==> config.mk <==
export PLATFORM = asap7
export DESIGN_NAME = status_sequencer
export DESIGN_NICKNAME = d
export VERILOG_FILES = /design/src/rtl/status_sequencer.sv
export SDC_FILE = /design/constraint.sdc
export NUM_CORES = 1
export LEC_CHECK = 0
export BUFFER_PORTS_ARGS = -buffer_cell BUFx2_ASAP7_75t_R
export CORE_MARGIN = 0.5
export CORE_UTILIZATION = 45
export CORNER = TC
export DETAILED_ROUTE_END_ITERATION = 6
export PLACE_DENSITY_LB_ADDON = 0.1
export SLEW_MARGIN = 20
export SYNTH_ARGS = -nofsm -noshare
export SYNTH_HDL_FRONTEND = slang
export SYNTH_SLANG_ARGS = --single-unit
export TNS_END_PERCENT = 20
==> constraint.sdc <==
# times in ps, capacitances in fF
create_clock -name clock -period 273 [get_ports clock]
set_clock_uncertainty 20 [all_clocks]
set_input_delay 27.3 -clock clock [delete_from_list [all_inputs] [get_ports clock]]
set_output_delay 27.3 -clock clock [all_outputs]
set_load 1 [all_outputs]
==> src/rtl/status_sequencer.sv <==
// status_sequencer: sequences the carry/zero status register. Stages {C,Z}
// from ALU results or the shadow stack, drives the register's active-low
// load strobe one cycle later, and evaluates branch conditions on the
// effective (forwarded) flags.
module status_sequencer #(
   parameter int DATA_WIDTH   = 16,
   parameter int SHADOW_DEPTH = 4
) (
   input  logic                  clock,
   input  logic                  reset,
   input  logic                  alu_valid,
   input  logic [DATA_WIDTH-1:0] alu_result,
   input  logic                  alu_carry,
   input  logic [1:0]            update_mask,
   input  logic                  save,
   input  logic                  restore,
   input  logic [2:0]            cond,
   input  logic                  cOut,
   input  logic                  zOut,
   output logic                  notLoad,
   output logic                  cIn,
   output logic                  zIn,
   output logic                  cond_true,
   output logic                  busy,
   output logic                  shadow_empty,
   output logic                  shadow_full,
   output logic [2:0]            err
);
   localparam int PW = $clog2(SHADOW_DEPTH);
   localparam int CW = PW + 1;

   typedef enum logic [1:0] {INIT, IDLE, LOAD} state_t;

   state_t          state, state_next;
   logic            stage_c, stage_z;
   logic            next_c, next_z;
   logic [1:0]      shadow [SHADOW_DEPTH];
   logic [CW-1:0]   depth;
   logic [PW-1:0]   top_idx;
   logic            eff_c, eff_z;
   logic            active, alu_zero;
   logic            do_restore, pop_ok, do_push, do_alu, accept;
   logic            save_restore_clash, restore_alu_clash;

   // Forwarding: while a load is in flight the staged value is the truth.
   assign eff_c = (state == LOAD) ? stage_c : cOut;
   assign eff_z = (state == LOAD) ? stage_z : zOut;

   assign active       = (state != INIT);
   assign alu_zero     = (alu_result == '0);
   assign shadow_empty = (depth == '0);
   assign shadow_full  = (depth == CW'(SHADOW_DEPTH));
   assign top_idx      = depth[PW-1:0] - PW'(1);

   // Simultaneous save+restore cancels both; a restore always beats the ALU.
   assign save_restore_clash = active & save & restore;
   assign do_restore         = active & restore & ~save;
   assign restore_alu_clash  = do_restore & alu_valid;
   assign pop_ok             = do_restore & ~shadow_empty;
   assign do_push            = active & save & ~restore & ~shadow_full;
   assign do_alu             = active & alu_valid & ~do_restore;
   assign accept             = pop_ok | do_alu;

   // Value to stage: popped entry, or masked merge of ALU flags into effective flags.
   always_comb begin
      next_c = update_mask[1] ? alu_carry : eff_c;
      next_z = update_mask[0] ? alu_zero  : eff_z;
      if (pop_ok) begin
         next_c = shadow[top_idx][1];
         next_z = shadow[top_idx][0];
      end
   end

   // Condition evaluation on the effective flags.
   always_comb begin
      cond_true = 1'b0;
      case (cond)
         3'd0: cond_true = 1'b1;
         3'd1: cond_true = eff_z;
         3'd2: cond_true = ~eff_z;
         3'd3: cond_true = eff_c;
         3'd4: cond_true = ~eff_c;
         3'd5: cond_true = eff_c & ~eff_z;
         3'd6: cond_true = ~eff_c | eff_z;
         default: cond_true = 1'b0;
      endcase
   end

   // State register.
   always_ff @(posedge clock) begin
      if (reset) state <= INIT;
      else       state <= state_next;
   end

   // Next state and register-side outputs.
   always_comb begin
      state_next = state;
      notLoad    = 1'b1;
      cIn        = stage_c;
      zIn        = stage_z;
      busy       = 1'b0;
      case (state)
         INIT: begin
            notLoad    = 1'b0;
            cIn        = 1'b0;
            zIn        = 1'b0;
            busy       = 1'b1;
            state_next = IDLE;
         end
         IDLE: state_next = accept ? LOAD : IDLE;
         LOAD: begin
            notLoad    = 1'b0;
            state_next = accept ? LOAD : IDLE;
         end
         default: state_next = INIT;
      endcase
   end

   // Staged flags, stack pointer and sticky errors.
   always_ff @(posedge clock) begin
      if (reset) begin
         stage_c <= 1'b0;
         stage_z <= 1'b0;
         depth   <= '0;
         err     <= '0;
      end else begin
         if (accept) begin
            stage_c <= next_c;
            stage_z <= next_z;
         end
         if (do_push)     depth <= depth + CW'(1);
         else if (pop_ok) depth <= depth - CW'(1);
         if (save_restore_clash | restore_alu_clash)          err[2] <= 1'b1;
         if (do_restore & shadow_empty)                       err[1] <= 1'b1;
         if (active & save & ~restore & shadow_full)          err[0] <= 1'b1;
      end
   end

   // Shadow stack storage; contents are don't-care beyond depth.
   always_ff @(posedge clock) begin
      if (do_push) shadow[depth[PW-1:0]] <= {eff_c, eff_z};
   end
endmodule
# ---- Yosys cells after proc, flatten, opt, wreduce, memory -nomap -nowiden
# Memories as Yosys holds them, arrays and structs flattened.
# Cells that the tools add are included.
dict set report word_totals {
  reg_bits 10
  ramBits 8
  inputBits 29
  output_inout_bits 10
  elab_cells 68
  memories 1
}
# memory words word_bits rd rd_ports_with_merged_regs write_ports line
set memory_table {}
lappend memory_table {shadow 4 2 1 0 1 37} ;# logic [1:0] shadow [SHADOW_DEPTH];
dict set report op_classes {
  addsub 3
  n_eq_ne 9
  n_mux 17
  n_bitwise 23
  n_reduce_logical 8
}
# op n
set op_table {}
lappend op_table {{16-bit logical NOT} 1}
lappend op_table {{1-bit AND} 13}
lappend op_table {{3-bit equality test (second input constant)} 4}
lappend op_table {{1-bit 2-to-1 mux} 12}
lappend op_table {{1-bit inverter} 7}
lappend op_table {{1-bit one-hot mux with 7 select lines} 1}
lappend op_table {{3-bit by 2-bit equality test with 1-bit output (second input constant)} 2}
lappend op_table {{3-bit logical NOT} 2}
lappend op_table {{3-bit 2-to-1 mux} 2}
lappend op_table {{2-bit one-hot mux with 2 select lines} 1}
lappend op_table {{2-bit nonzero test} 2}
lappend op_table {{2-bit OR reduction} 2}
lappend op_table {{3-bit by 1-bit adder with 3-bit output (second input constant)} 1}
lappend op_table {{3-bit by 1-bit equality test with 1-bit output (second input constant)} 1}
lappend op_table {{1-bit OR} 3}
lappend op_table {{3-bit by 1-bit subtractor with 3-bit output (second input constant)} 1}
lappend op_table {{2-bit by 1-bit equality test with 1-bit output (second input constant)} 1}
lappend op_table {{2-bit equality test (second input constant)} 1}
lappend op_table {{2-bit logical NOT} 1}
lappend op_table {{2-bit 2-to-1 mux} 1}
lappend op_table {{2-bit by 1-bit subtractor with 2-bit output (second input constant)} 1}

# ---- Depth between registers and ports, before layout
# Gate-level depths: netlist of run 1.
dict set report logic_depth {
  word_depth 8
  mapped_depth 7
  ltp_nobuf 6
}

# ---- Least setup slack after synthesis of run 1
# Ideal clock, no wire load.
dict set report synth_timing {
  kind {reg2reg}
  startpoint {register state[0]}
  endpoint {memory shadow[3][1]}
  setup_time_ps 18.4
  arrival_time_ps 240.2
  t_required_ps 234.6
  slack_ps -5.6
  path_stages_with_launch 7
  n_path_buf 0
  synth_period_minus_slack_ps 278.6
  path_cell_list {DFFHQNx1 > NAND2x2 > INVx3 > OR3x2 > OR3x1 > NAND2x1 > OA21x2}
}
dict set report synth_between {
  elab_chain_cells 6
  elab_cells_between_ends 8
  classes_between {eq/ne: 1; mux: 3; bitwise: 3; reduce/logical: 1}
}
# item line
set synth_lines {}
lappend synth_lines {{from (decl)} 34} ;# state_t state, state_next;
lappend synth_lines {{from (signal assigned)} 92} ;# else state <= state_next;
lappend synth_lines {{2-bit nonzero test} 49} ;# assign active = (state != INIT);
lappend synth_lines {{1-bit AND (3 in series)} 60} ;# assign do_push = active & save & ~restore & ~shadow_full;
lappend synth_lines {{1-bit 2-to-1 mux} 141} ;# if (do_push) shadow[depth[PW-1:0]] <= {eff_c, eff_z};
lappend synth_lines {{1-bit 2-to-1 mux (implied by the code)} 141}
lappend synth_lines {{to (decl)} 37}
# Parallel ways exist; a longest one is shown, timed or not.

# ---- Worst setup path in the final report of run 1
dict set report layout_timing {
  startpoint {register state[0]}
  endpoint {output cond_true}
}
dict set report layout_between {
  elab_chain_cells 5
  elab_cells_between_ends 8
  classes_between {eq/ne: 1; mux: 3; bitwise: 4}
}
# item line
set layout_lines {}
lappend layout_lines {{2-bit equality test (*)} {46, 47}}
lappend layout_lines {{1-bit 2-to-1 mux (on tied branches)} {46, 47}}
lappend layout_lines {{1-bit inverter (on tied branches)} n/a}
lappend layout_lines {{1-bit OR / 1-bit AND (equally long branches)} {84, 83}}
lappend layout_lines {{1-bit one-hot mux with 7 select lines (*)} 77} ;# case (cond)
lappend layout_lines {{to (decl)} 23} ;# output logic cond_true,
# Mark *: on every way between the ends. The rest lies on a longest branch, timed or not.

==> summary.md, run 1 <==
| Metric | Value |
|---|---|
| Outcome | finished with violations |
| Failing checks | setup timing |
| Final antenna-violating net count | 0 |
| GRT M3 Usage | around 17% |
| Reg2Reg Setup Slack | -11 ps |
| Core area | around 35 um2 |
| Dpl hpwl | 259.3 um |
| Die span in x | roughly 7 um |
| Number of diodes | 0 |
| Slowest cell on crit path | DFFHQNx1 |
| H-tree Lvls | 1 |
| CTS Buf Count | 3 |
| CTS Root Cell | BUFx2 |
| Design Area, Final | 22.18 um2 |
| DRT Pass-1 Iters | 3 |
| Distinct cell type count after synthesis | 31 |
| Area contributors post-synth | DFFHQNx1 32%, OA21x2 8.2%, OA211x2 7.9%, NAND2x1 7.0%, OR3x1 5.4% |
| M2 Track Usage GR | 19.45% |
| Hold EP | err[0] |
| Worst Hold Depth | 4 |
| MaxCap Viol Count | 0 |
| Final RePlAce weighted congestion | roughly 0.47 |
| Most frequent cells in the layout | 44 x BUFx2, 18 x INVx1, 17 x DFFHQNx1, 16 x BUFx3 |
| Max stage delay on crit path | 66 ps |
| M2 WL | 128 um |
| Worst hold start | reset |
| Synth area leader | DFFHQNx1 |
| CP Buf/Inv Count | 2 |
| Die Y | 7.007 um |
| Multi-input gate area | roughly 9.6 um2 |
| Clock Latency Late Sink | 46 ps |
| First-pass GRT wire length | 545 um |
| Port Buf Inserts | 38 |
| #FFs+latches synth | 18 |
| Worst R2R Path Depth | 7 |
| Gr usage total | 8.533% |
| CTS clk-pin slew, worst paths | around 32 ps |
| Vias per cell | around 5.8 |
| CTS tree | done |
| Tcrit/Tclk final | 117.0% |
| Routing usage on M4 | 2.558% |
| Clk buf depth | 2 |
| CP top delay family | compound AO/OA/AOI/OAI gates |
| Final count of negative-setup-slack endpoints | 8 |
| Layout area overhead | 36.54% |
| Iter 0 DRT Violations | 12 |
| Kind of critical path | flop to output pin |
| Tmin final | 319.3 ps |
| M4 WL post-DR | 18 um |
| Setup ws final | -46.33 ps |
| Worst endpoint required time | between 200 and 250 ps |
| Ports | 39 |
| Share of cells above drive strength 1 | 53.33% |
| GRT Residual Overflow | 0 |
| Nets | 225 |
| Post-Syn Instances | 136 |
| Vias in the first global route | 1356 |
| Initial Util | 46.03% |
| Final hold vios | 0 |
| Pwr per Cell Area | 9041 mW/mm2 |
| Mapped Nets | about 170 |
| Fillers | 201 |
| Crit. End Element | output pin |
| Synth Warn # | 1 |
| Pwr Total | about 200 uW |
| Total number of vias | 1386 |
| Rows | 22 |
| Critical Path Fanout Max | 4 |
| Final Slew Violations | 0 |
| Element type at the critical path start | flop |
| Arrival time at the worst endpoint | 272 ps |
| WL final | 324 um |
| Largest net degree at the start of global routing | 15 |
| Reg2Reg Launch Point | state[1] |
| RSZ-0062 raised after global routing | true |
| Worst slew pin tran | about 65 ps |
| Fmax | 3132 MHz |
| Maximum VDD drop | roughly 2600 uV |
| Register area | 5.263 um2 |
| Gr busiest metal | M2 |
| Hold Path Class | input pin to flop |
| WL M3 | 162 um |
| Synth Cell Area | 16.24 um2 |
| Commonest non-fill, non-tap cell in the layout | BUFx2 |
| Synth top area share | 32.32% |
| Die area | 49.10 um2 |
| Avg Cell Area, Syn | roughly 0.12 um2 |
| Area after DPL | 21.00 um2 |
| Leak | 0.02052 uW |
| Reg2reg end | shadow[3][1] |
| Critical-path cell list | INVx2 -> OR3x1 -> AO21x1 -> OA211x2 -> AO221x1 -> BUFx3 |
| Max_slew headroom | 79.75% |
| Wire per inst | 1.356 um |
| CTS sink cnt | 18 |
| Seq/Total Area, Yosys | roughly a third |
| # DRC | 0 |
==> registers in the layout (all words and copies together), names as in the netlist <==
name and cells:
shadow 8, stage_c 1, depth 3, stage_z 1, err 3, state 2
==> metrics by stage <==
| step | setup TNS [ps] | hold slack [ps] | worst slack, ps | cells | utilization [%] |
|---|---|---|---|---|---|
| after floorplan | -1.207 | 2.009 | -0.6471 | 136 | - |
| after global placement | -0.4850 | 26.10 | -0.4850 | 225 | 59.50 |
| after detailed placement | -3.786 | 26.05 | -1.552 | 225 | 59.50 |
| after CTS | -108.1 | 1.247 | -49.36 | 236 | 62.11 |
| after global routing | -156.9 | 2.059 | -52.81 | 239 | 62.85 |
| final | -100.9 | 2.260 | -46.33 | 239 | 62.85 |
==> cell usage after synthesis <==
cell type / n
AND2x2: 7
AND3x1: 3
AND4x1: 1
AO211x2: 1
AO21x1: 8
AO221x1: 1
AO22x1: 1
AOI211x1: 1
AOI21x1: 2
BUFx2: 2
BUFx3: 1
BUFx6f: 1
DFFHQNx1: 18
INVx1: 18
INVx2: 2
INVx3: 1
NAND2x1: 13
NAND2x2: 1
NAND3x1: 1
NOR2x1: 3
NOR3x1: 1
OA211x2: 11
OA21x2: 13
OAI21x1: 3
OR2x2: 2
OR3x1: 10
OR3x2: 1
OR4x1: 6
OR5x1: 1
XNOR2x1: 1
XNOR2x2: 1
==> where the power goes <==
group          switching (uW)  leakage [uW]  internal (uW)
Clock                    25.3      0.000341           18.0
Sequential               6.38       0.00405           90.8
Combinational            24.3        0.0161           35.7
Total                    55.9        0.0205            145
==> timing repair <==
item,CTS,global route
hold buffers,4,0
resized for setup,2,0
setup endpoints to repair,7,11
pin swaps,3,5
hold endpoints to repair,3,0
cloned,0,0
setup buffers,3,4
==> final cells by class <==
type	count	area share [%]
Clock buffer	4	1.512
Inverter	21	4.405
Multi-Input combinational cell	93	43.46
Sequential cell	18	23.73
Tap cell	44	5.786
Timing Repair Buffer	59	21.10
==> routing by layer <==
metal | share of wire [%] | vias up
M7 | 0 | -
M6 | 0 | 0
M5 | 4.3 | 0
M4 | 5.6 | 29
M3 | 50 | 59
M2 | 40 | 710
M1 | - | 588
==> worst max path at each step <==
stage,from,endpoint,slack (ps),cells past startpoint
finish,state[0],cond_true,-46,6
detailed placement,state[1],cond_true,-2,5
global placement,state[1],cond_true,-0.5,5
CTS,state[0],cond_true,-49,6
floorplan,state[0],shadow[3][1],-0.6,6
global route,state[0],cond_true,-53,6
==> worst reg2reg max path, stage delays in order, from the launching register on <==
cell and delay, ps:
DFFHQNx2 73, BUFx3 28, NAND2x2 14, INVx3 10, OR3x2 44, OR3x1 44, NAND2x1 19, OA21x2 23
==> logic make-up (layout without fill, tap and decap cells) <==
kind of cell,count (synthesis),count (layout),synth area share (%)
simple gates,50,50,29.08
compound gates,41,41,28.19
buf+inv,25,84,8.348
flops,18,18,32.32
xor+xnor,2,2,2.065
No activity file was read; power rests on OpenSTA's default activity.
==> run 2: changes to the inputs <==
Settings changed: CORE_UTILIZATION 45 to 47.
==> run 2 against run 1 <==
Effect of this change: the run still ends with setup timing unresolved; sequential power is essentially flat; utilization grew 3.5 points; global-route usage grew 0.64 points; setup slack gained 1.4 ps; wire length grew 5.2%; critical path type unchanged; largest power group unchanged.
==> summary.md, run 2 (synthesis gave the netlist of run 1 again) <==
| Metric | Value |
|---|---|
| Most frequent cells in the layout | 45 x BUFx2, 18 x INVx1, 17 x DFFHQNx1, 13 x NAND2x1, 13 x OA21x2 |
| Fmax | 3145 MHz (+0.44%) |
| GRT Residual Overflow | 0 (unchanged) |
| Critical Path Fanout Max | 3 (-1) |
| Leak | 0.02031 uW (-1.0%) |
| Largest net degree at the start of global routing | 15 (unchanged) |
| Element type at the critical path start | flop |
| Final antenna-violating net count | 0 (unchanged) |
| Outcome | finished with violations |
| Worst R2R Path Depth | 7 (unchanged) |
| Kind of critical path | flop to output pin |
| Wire per inst | 1.457 um (+7.5%) |
| Reg2Reg Launch Point | state[1] |
| Critical-path cell list | INVx2 -> OR3x1 -> AO21x1 -> OA211x2 -> AO221x1 -> BUFx3 |
| Clock Latency Late Sink | 46 ps (about the same) |
| Port Buf Inserts | 38 (unchanged) |
| Crit. End Element | output pin |
| Nets | 222 (-1.3%) |
| Total number of vias | 1423 (+2.7%) |
| Pwr per Cell Area | 9080 mW/mm2 (+0.44%) |
| Pwr Total | 199.1 uW (-0.69%) |
| Final core utilization | 66.31% (+3.5 points) |
| Failing checks | setup timing |
| Critical Path Stages | 6 (unchanged) |
| CP Buf/Inv Count | 2 (unchanged) |
| Commonest non-fill, non-tap cell in the layout | BUFx2 |
| Crit path from | state[0] |
| Ports | 39 (unchanged) |
| CTS Root Cell | BUFx2 |
| Reg2Reg Setup Slack | -9 ps (+2 ps) |
| Maximum VDD drop | 5996 uV (+130%) |
| Slowest cell on crit path | DFFHQNx1 |
| Non-Filler Instances | 234 (-2.1%) |
| CTS sink cnt | 18 (unchanged) |
| Max_slew headroom | 81.13% (+1.4 points) |
| H-tree Lvls | 1 (unchanged) |
| Cells after DPL | 220 (-2.2%) |
| Hold Path Class | input pin to flop |
| CTS Buf Count | 3 (unchanged) |
| Number of diodes | 0 (unchanged) |
| Setup ws final | -44.95 ps (+1.385 ps) |
| Max reg flops | 8 (unchanged) |
| MaxCap Viol Count | 0 (unchanged) |
| Worst slew pin tran | 60.38 ps (-4.411 ps) |
| First-pass GRT wire length | 570 um (+4.6%) |
| Tmin final | 317.9 ps (-1.385 ps) |
| Die area | 47.31 um2 (-3.6%) |
| Initial Util | 49.12% (+3.1 points) |
| Tightest hold margin | 1.295 ps (-0.9651 ps) |
| Final RePlAce weighted congestion | 0.4974 (+5.2%) |
| Max stage delay on crit path | 64 ps (about the same) |
| Rows | 21 (-4.5%) |
| CTS tree | done |
| CTS clk-pin slew, worst paths | 32 ps (about the same) |
| Final hold vios | 0 (unchanged) |
| DRT Pass-1 Iters | 2 (-1) |
| CP top delay family | compound AO/OA/AOI/OAI gates |
| Vias in the first global route | 1428 (+5.3%) |
| Layout area overhead | 35.01% |
| Vias per cell | 6.081 (+4.9%) |
| Iter 0 DRT Violations | 12 (unchanged) |
| WL final | 341 um (+5.2%) |
| Die Y | 6.878 um (-1.8%) |
| End of the critical path | cond_true |
| Die span in x | 6.878 um (-1.8%) |
| Clk buf depth | 2 (unchanged) |
| Dpl hpwl | 266 um (+2.6%) |
| Setup TNS | -91.25 ps (+9.697 ps) |
| Core area | 33.07 um2 (-6.3%) |
| Tcrit/Tclk final | 116.5% (-0.51 points) |
| Final count of negative-setup-slack endpoints | 7 (-1) |
| Reg2reg end | shadow[1][0] |
| Arrival time at the worst endpoint | 271 ps (about the same) |
| # DRC | 0 (unchanged) |
| Gr usage total | 9.177% (+0.64 points) |
| Final Slew Violations | 0 (unchanged) |
| RSZ-0062 raised after global routing | true |
| Share of cells above drive strength 1 | 53.65% (+0.31 points) |
| Worst endpoint required time | 226 ps (about the same) |
==> run 2: timing repair <==
item	4_1_cts	5_1_grt
hold buffers	5	0
endpoints found under the hold margin	3	0
pin swaps	4	4
setup buffers	4	1
setup endpoints to repair	7	11
gates resized for setup	3	1
==> run 2: layout make-up <==
| class | instances | area [um2] |
|---|---|---|
| fill | 181 | 11.14 |
| multi-input combinational | 93 | 9.667 |
| sequential | 18 | 5.263 |
| timing repair buffer | 56 | 4.461 |
| tap | 42 | 1.225 |
| inverter | 21 | 0.9769 |
| clock buffer | 4 | 0.3353 |
==> run 2: power by group <==
part / switching (uW) / internal, uW / leakage (uW) / total [uW]
clock: 24.9 / 18.0 / 0.000341 / 42.9
combinational: 24.4 / 34.5 / 0.0159 / 58.9
sequential: 6.43 / 90.8 / 0.00405 / 97.2
==> run 2: metrics by stage <==
| stage | cell area (um2) | worst slack [ps] |
|---|---|---|
| 6_report | 21.93 | -44.95 |
| 5_1_grt | 21.93 | -54.90 |
| 4_1_cts | 21.83 | -43.94 |
| 3_5_place_dp | 20.62 | -4.934 |
| 3_3_place_gp | 20.62 | 0.3360 |
| 2_1_floorplan | 16.24 | -0.6471 |
==> run 2: tightest hold or removal path: cells and delay by family <==
| family | cells | cell delay [ps] |
|---|---|---|
| AO/OA/AOI/OAI | 1 | 14 |
| buffers and inverters | 2 | 30 |
| AND/OR/NAND/NOR | 1 | 14 |
==> run 2: metal layers <==
metal / routed length, um / vias to the layer above / track usage [%] / part of all wire (%)
M7: 0 / - / 0 / 0
M6: 0 / 0 / 0 / 0
M5: 14 / 0 / 2.816 / 4.1
M4: 21 / 31 / 2.342 / 6.2
M3: 169 / 77 / 19.71 / 50
M2: 137 / 733 / 19.48 / 40
M1: - / 582 / - / -
==> run 2: worst min-delay path by stage <==
stage,start,end,slack (ps),cells past startpoint
after floorplan,reset,err[0],2,1
after global placement,reset,err[0],25,2
after detailed placement,reset,err[0],26,2
after CTS,alu_result[1],stage_z,0.2,4
after global routing,alu_result[1],stage_z,1,4
final,alu_result[1],stage_z,1,4
==> run 3: changes to the inputs <==
Settings changed: ABC_AREA set to 1, CAP_MARGIN set to 20, CORE_UTILIZATION 47 to 48.
==> run 3 against run 2 <==
Effect of this change: the run still ends with setup timing unresolved; sequential power increased by 15%; wire length decreased by 7.0%; combinational power increased by 55%; synthesized cell count increased by 18%; clock power increased by 1%; non-clock buffer count unchanged; clock-buffer cell count unchanged; register-to-register slack got worse by 7 ps; critical path type unchanged; critical endpoint unchanged.
==> summary.md, run 3 <==
| Metric | Value |
|---|---|
| Avg Cell Area, Syn | 0.1173 um2 (-1.8%) |
| Count leader, synth | NOR2x1 |
| Top post-synthesis cells by count | 29 x NOR2x1, 24 x INVx1, 18 x DFFHQNx1, 16 x NAND2x1, 12 x AOI21x1 |
| Synth Cell Area | 18.76 um2 (+16%) |
| Die area | 52.59 um2 (+11%) |
| Reg2Reg Launch Point | state[0] |
| Design Area, Final | 25.05 um2 (+14%) |
| CTS Root Cell | BUFx2 |
| Element type at the critical path start | flop |
| Failing checks | setup timing |
| Tmin final | 312.4 ps (-5.595 ps) |
| Max reg flops | 8 (unchanged) |
| Area after DPL | 23.20 um2 (+13%) |
| Final Slew Violations | 0 (unchanged) |
| Final count of negative-setup-slack endpoints | 13 (+6) |
| Crit. End Element | output pin |
| Tightest hold margin | 2.792 ps (+1.497 ps) |
| Setup TNS | -119.2 ps (-27.93 ps) |
| Die span in x | 7.252 um (+5.4%) |
| CTS clk-pin slew, worst paths | 33 ps (about the same) |
| Number of diodes | 0 (unchanged) |
| GRT Residual Overflow | 0 (unchanged) |
| CTS sink cnt | 18 (unchanged) |
| CTS tree | done |
| Wire per inst | 1.210 um (-17%) |
| Final antenna-violating net count | 0 (unchanged) |
| Iter 0 DRT Violations | 3 (-9) |
| Clk buf depth | 2 (unchanged) |
| Worst hold start | update_mask[1] |
| Post-synth ARST share | 0% (unchanged) |
| Maximum VDD drop | 3611 uV (-40%) |
| Worst slew pin tran | 56.55 ps (-3.834 ps) |
| Mapped Nets | 189 (+15%) |
| Synth Warn # | 1 (unchanged) |
| Synth area leader | DFFHQNx1 |
| Final RePlAce weighted congestion | 0.5002 (+0.56%) |
| Area contributors post-synth | DFFHQNx1 28%, NOR2x1 14%, AOI21x1 7.5%, NAND2x1 7.5%, OAI21x1 6.8% |
| Port Buf Inserts | 38 (unchanged) |
| Seq/Total Area, Yosys | 27.97% (-4.3 points) |
| Leak | 0.02156 uW (+6.2%) |
| Layout area overhead | 33.49% |
| WL M3 | 148 um (-12%) |
| Worst endpoint required time | 226 ps (about the same) |
| Fillers | 238 (+31%) |
| Distinct cell type count after synthesis | 27 (-13%) |
| #FFs+latches synth | 18 (unchanged) |
| First-pass GRT wire length | 540 um (-5.3%) |
| DRT Pass-1 Iters | 2 (unchanged) |
| Ports | 39 (unchanged) |
| Crit path from | state[1] |
| Most frequent cells in the layout | 40 x BUFx2, 27 x NOR2x1, 19 x INVx1, 17 x DFFHQNx1, 17 x BUFx3 |
| CP Buf/Inv Count | 3 (+1) |
| Rows | 23 (+9.5%) |
| MaxCap Viol Count | 0 (unchanged) |
| Core area | 38.56 um2 (+17%) |
| H-tree Lvls | 1 (unchanged) |
| Slowest cell on crit path | DFFHQNx1 |
| Critical Path Fanout Max | 3 (unchanged) |
| Pwr per Cell Area | 9854 mW/mm2 (+8.5%) |
| Initial Util | 48.66% (-0.46 points) |
| Fmax | 3202 MHz (+1.8%) |
| Max stage delay on crit path | 64 ps (about the same) |
| Arrival time at the worst endpoint | 265 ps (-6 ps) |
| Critical-path cell list | INVx2 -> NAND2x2 -> NAND2x1 -> AND2x2 -> INVx2 -> AO21x1 -> NAND2x1 -> OAI21x1 -> BUFx3 |
| CTS Buf Count | 3 (unchanged) |
| Total number of vias | 1378 (-3.2%) |
| Vias per cell | 5.260 (-14%) |
| Max_slew headroom | 82.33% (+1.2 points) |
| Commonest non-fill, non-tap cell in the layout | BUFx2 |
| Hold Path Class | input pin to flop |
| Most common flop cell mapped by yosys | DFFHQNx1 |
| CP top delay family | simple AND/OR/NAND/NOR gates |
| Synth top area share | 27.97% (-4.3 points) |
| WL final | 317 um (-7.0%) |
| M2 WL | 134 um (-2.2%) |
| Post-Syn Instances | 160 (+18%) |
| M4 WL post-DR | 18 um (-14%) |
| Largest net degree at the start of global routing | 11 (-4) |
| Pwr Total | 246.8 uW (+24%) |
| Nets | 246 (+11%) |
| Setup ws final | -39.35 ps (+5.595 ps) |
| Vias in the first global route | 1393 (-2.5%) |
| Gr usage total | 8.250% (-0.93 points) |
| Die Y | 7.252 um (+5.4%) |
| Dpl hpwl | 269.2 um (+1.2%) |
| Final core utilization | 64.95% (-1.4 points) |
| Kind of critical path | flop to output pin |
| RSZ-0062 raised after global routing | true |
| Outcome | finished with violations |
| Tcrit/Tclk final | 114.4% (-2.0 points) |
| Clock Latency Late Sink | 46 ps (about the same) |
| Final hold vios | 0 (unchanged) |
| Share of cells above drive strength 1 | 43.98% (-9.7 points) |
| # DRC | 0 (unchanged) |
==> run 3: changes by cell type after synthesis, sizes merged, moves of 6 or more <==
cell   delta
OA211    -10
OAI21     +8
AOI21    +10
NOR2     +29
OA21      -8
OR4       -6
==> run 3: through the flow <==
| step | setup WS [ps] | instances |
|---|---|---|
| floorplan | 4.227 | 160 |
| global placement | 5.081 | 250 |
| detailed placement | -1.465 | 250 |
| CTS | -40.34 | 258 |
| global route | -49.54 | 262 |
| finish | -39.35 | 262 |
==> run 3: tightest hold or removal path, delay by kind of cell <==
kind            cells  cell delay [ps]
simple gates        1               11
compound gates      3               32
buf+inv             1               16
==> run 3: cells by family after synthesis <==
group	count (synthesis)	share of synthesized area [%]
flip-flops	18	27.97
XOR/XNOR	1	0.9324
buffers and inverters	30	9.402
AO/OA/AOI/OAI	37	22.92
AND/OR/NAND/NOR	74	38.77
==> run 3: path summary, 6_finish.rpt <==
check	depth (start not counted)	to	slack, ps
worst max-delay path	9	cond_true	-39
worst min-delay path	5	stage_c	3
worst max register to register	8	depth[1]	-16
worst min register to register	1	shadow[1][1]	32
==> run 3: per-layer routing <==
| layer | share of wire, % | GRT usage, % | up-vias |
|---|---|---|---|
| M1 | - | - | 617 |
| M2 | 42 | 18.54 | 686 |
| M3 | 47 | 16.11 | 57 |
| M4 | 5.7 | 1.643 | 18 |
| M5 | 4.7 | 4.098 | 0 |
| M6 | 0 | 0 | 0 |
| M7 | 0 | 0 | - |
==> run 3: timing repair <==
| action | CTS | global route |
|---|---|---|
| setup buffers | 2 | 4 |
| endpoints found under the hold margin | 4 | 0 |
| pin swaps | 4 | 11 |
| gates resized for setup | 6 | 15 |
| endpoints found under the setup margin | 1 | 13 |
| hold buffers | 2 | 0 |
==> run 3: area by class of cell <==
type / count / area [um2] / share of cell area [%]
multi-input cells: 112 / 12.36 / 49.36
flip-flops and latches: 18 / 5.263 / 21.01
inverters: 26 / 1.268 / 5.064
clock buffers: 4 / 0.3353 / 1.339
repair buffers: 56 / 4.476 / 17.87
well taps: 46 / 1.341 / 5.355
==> run 3: power by group <==
group	switching (uW)	total [uW]	internal (uW)	leakage [uW]
logic	48.6	91.3	42.7	0.0172
registers	10.9	112	101	0.00406
clock network	25.3	43.4	18.0	0.000341
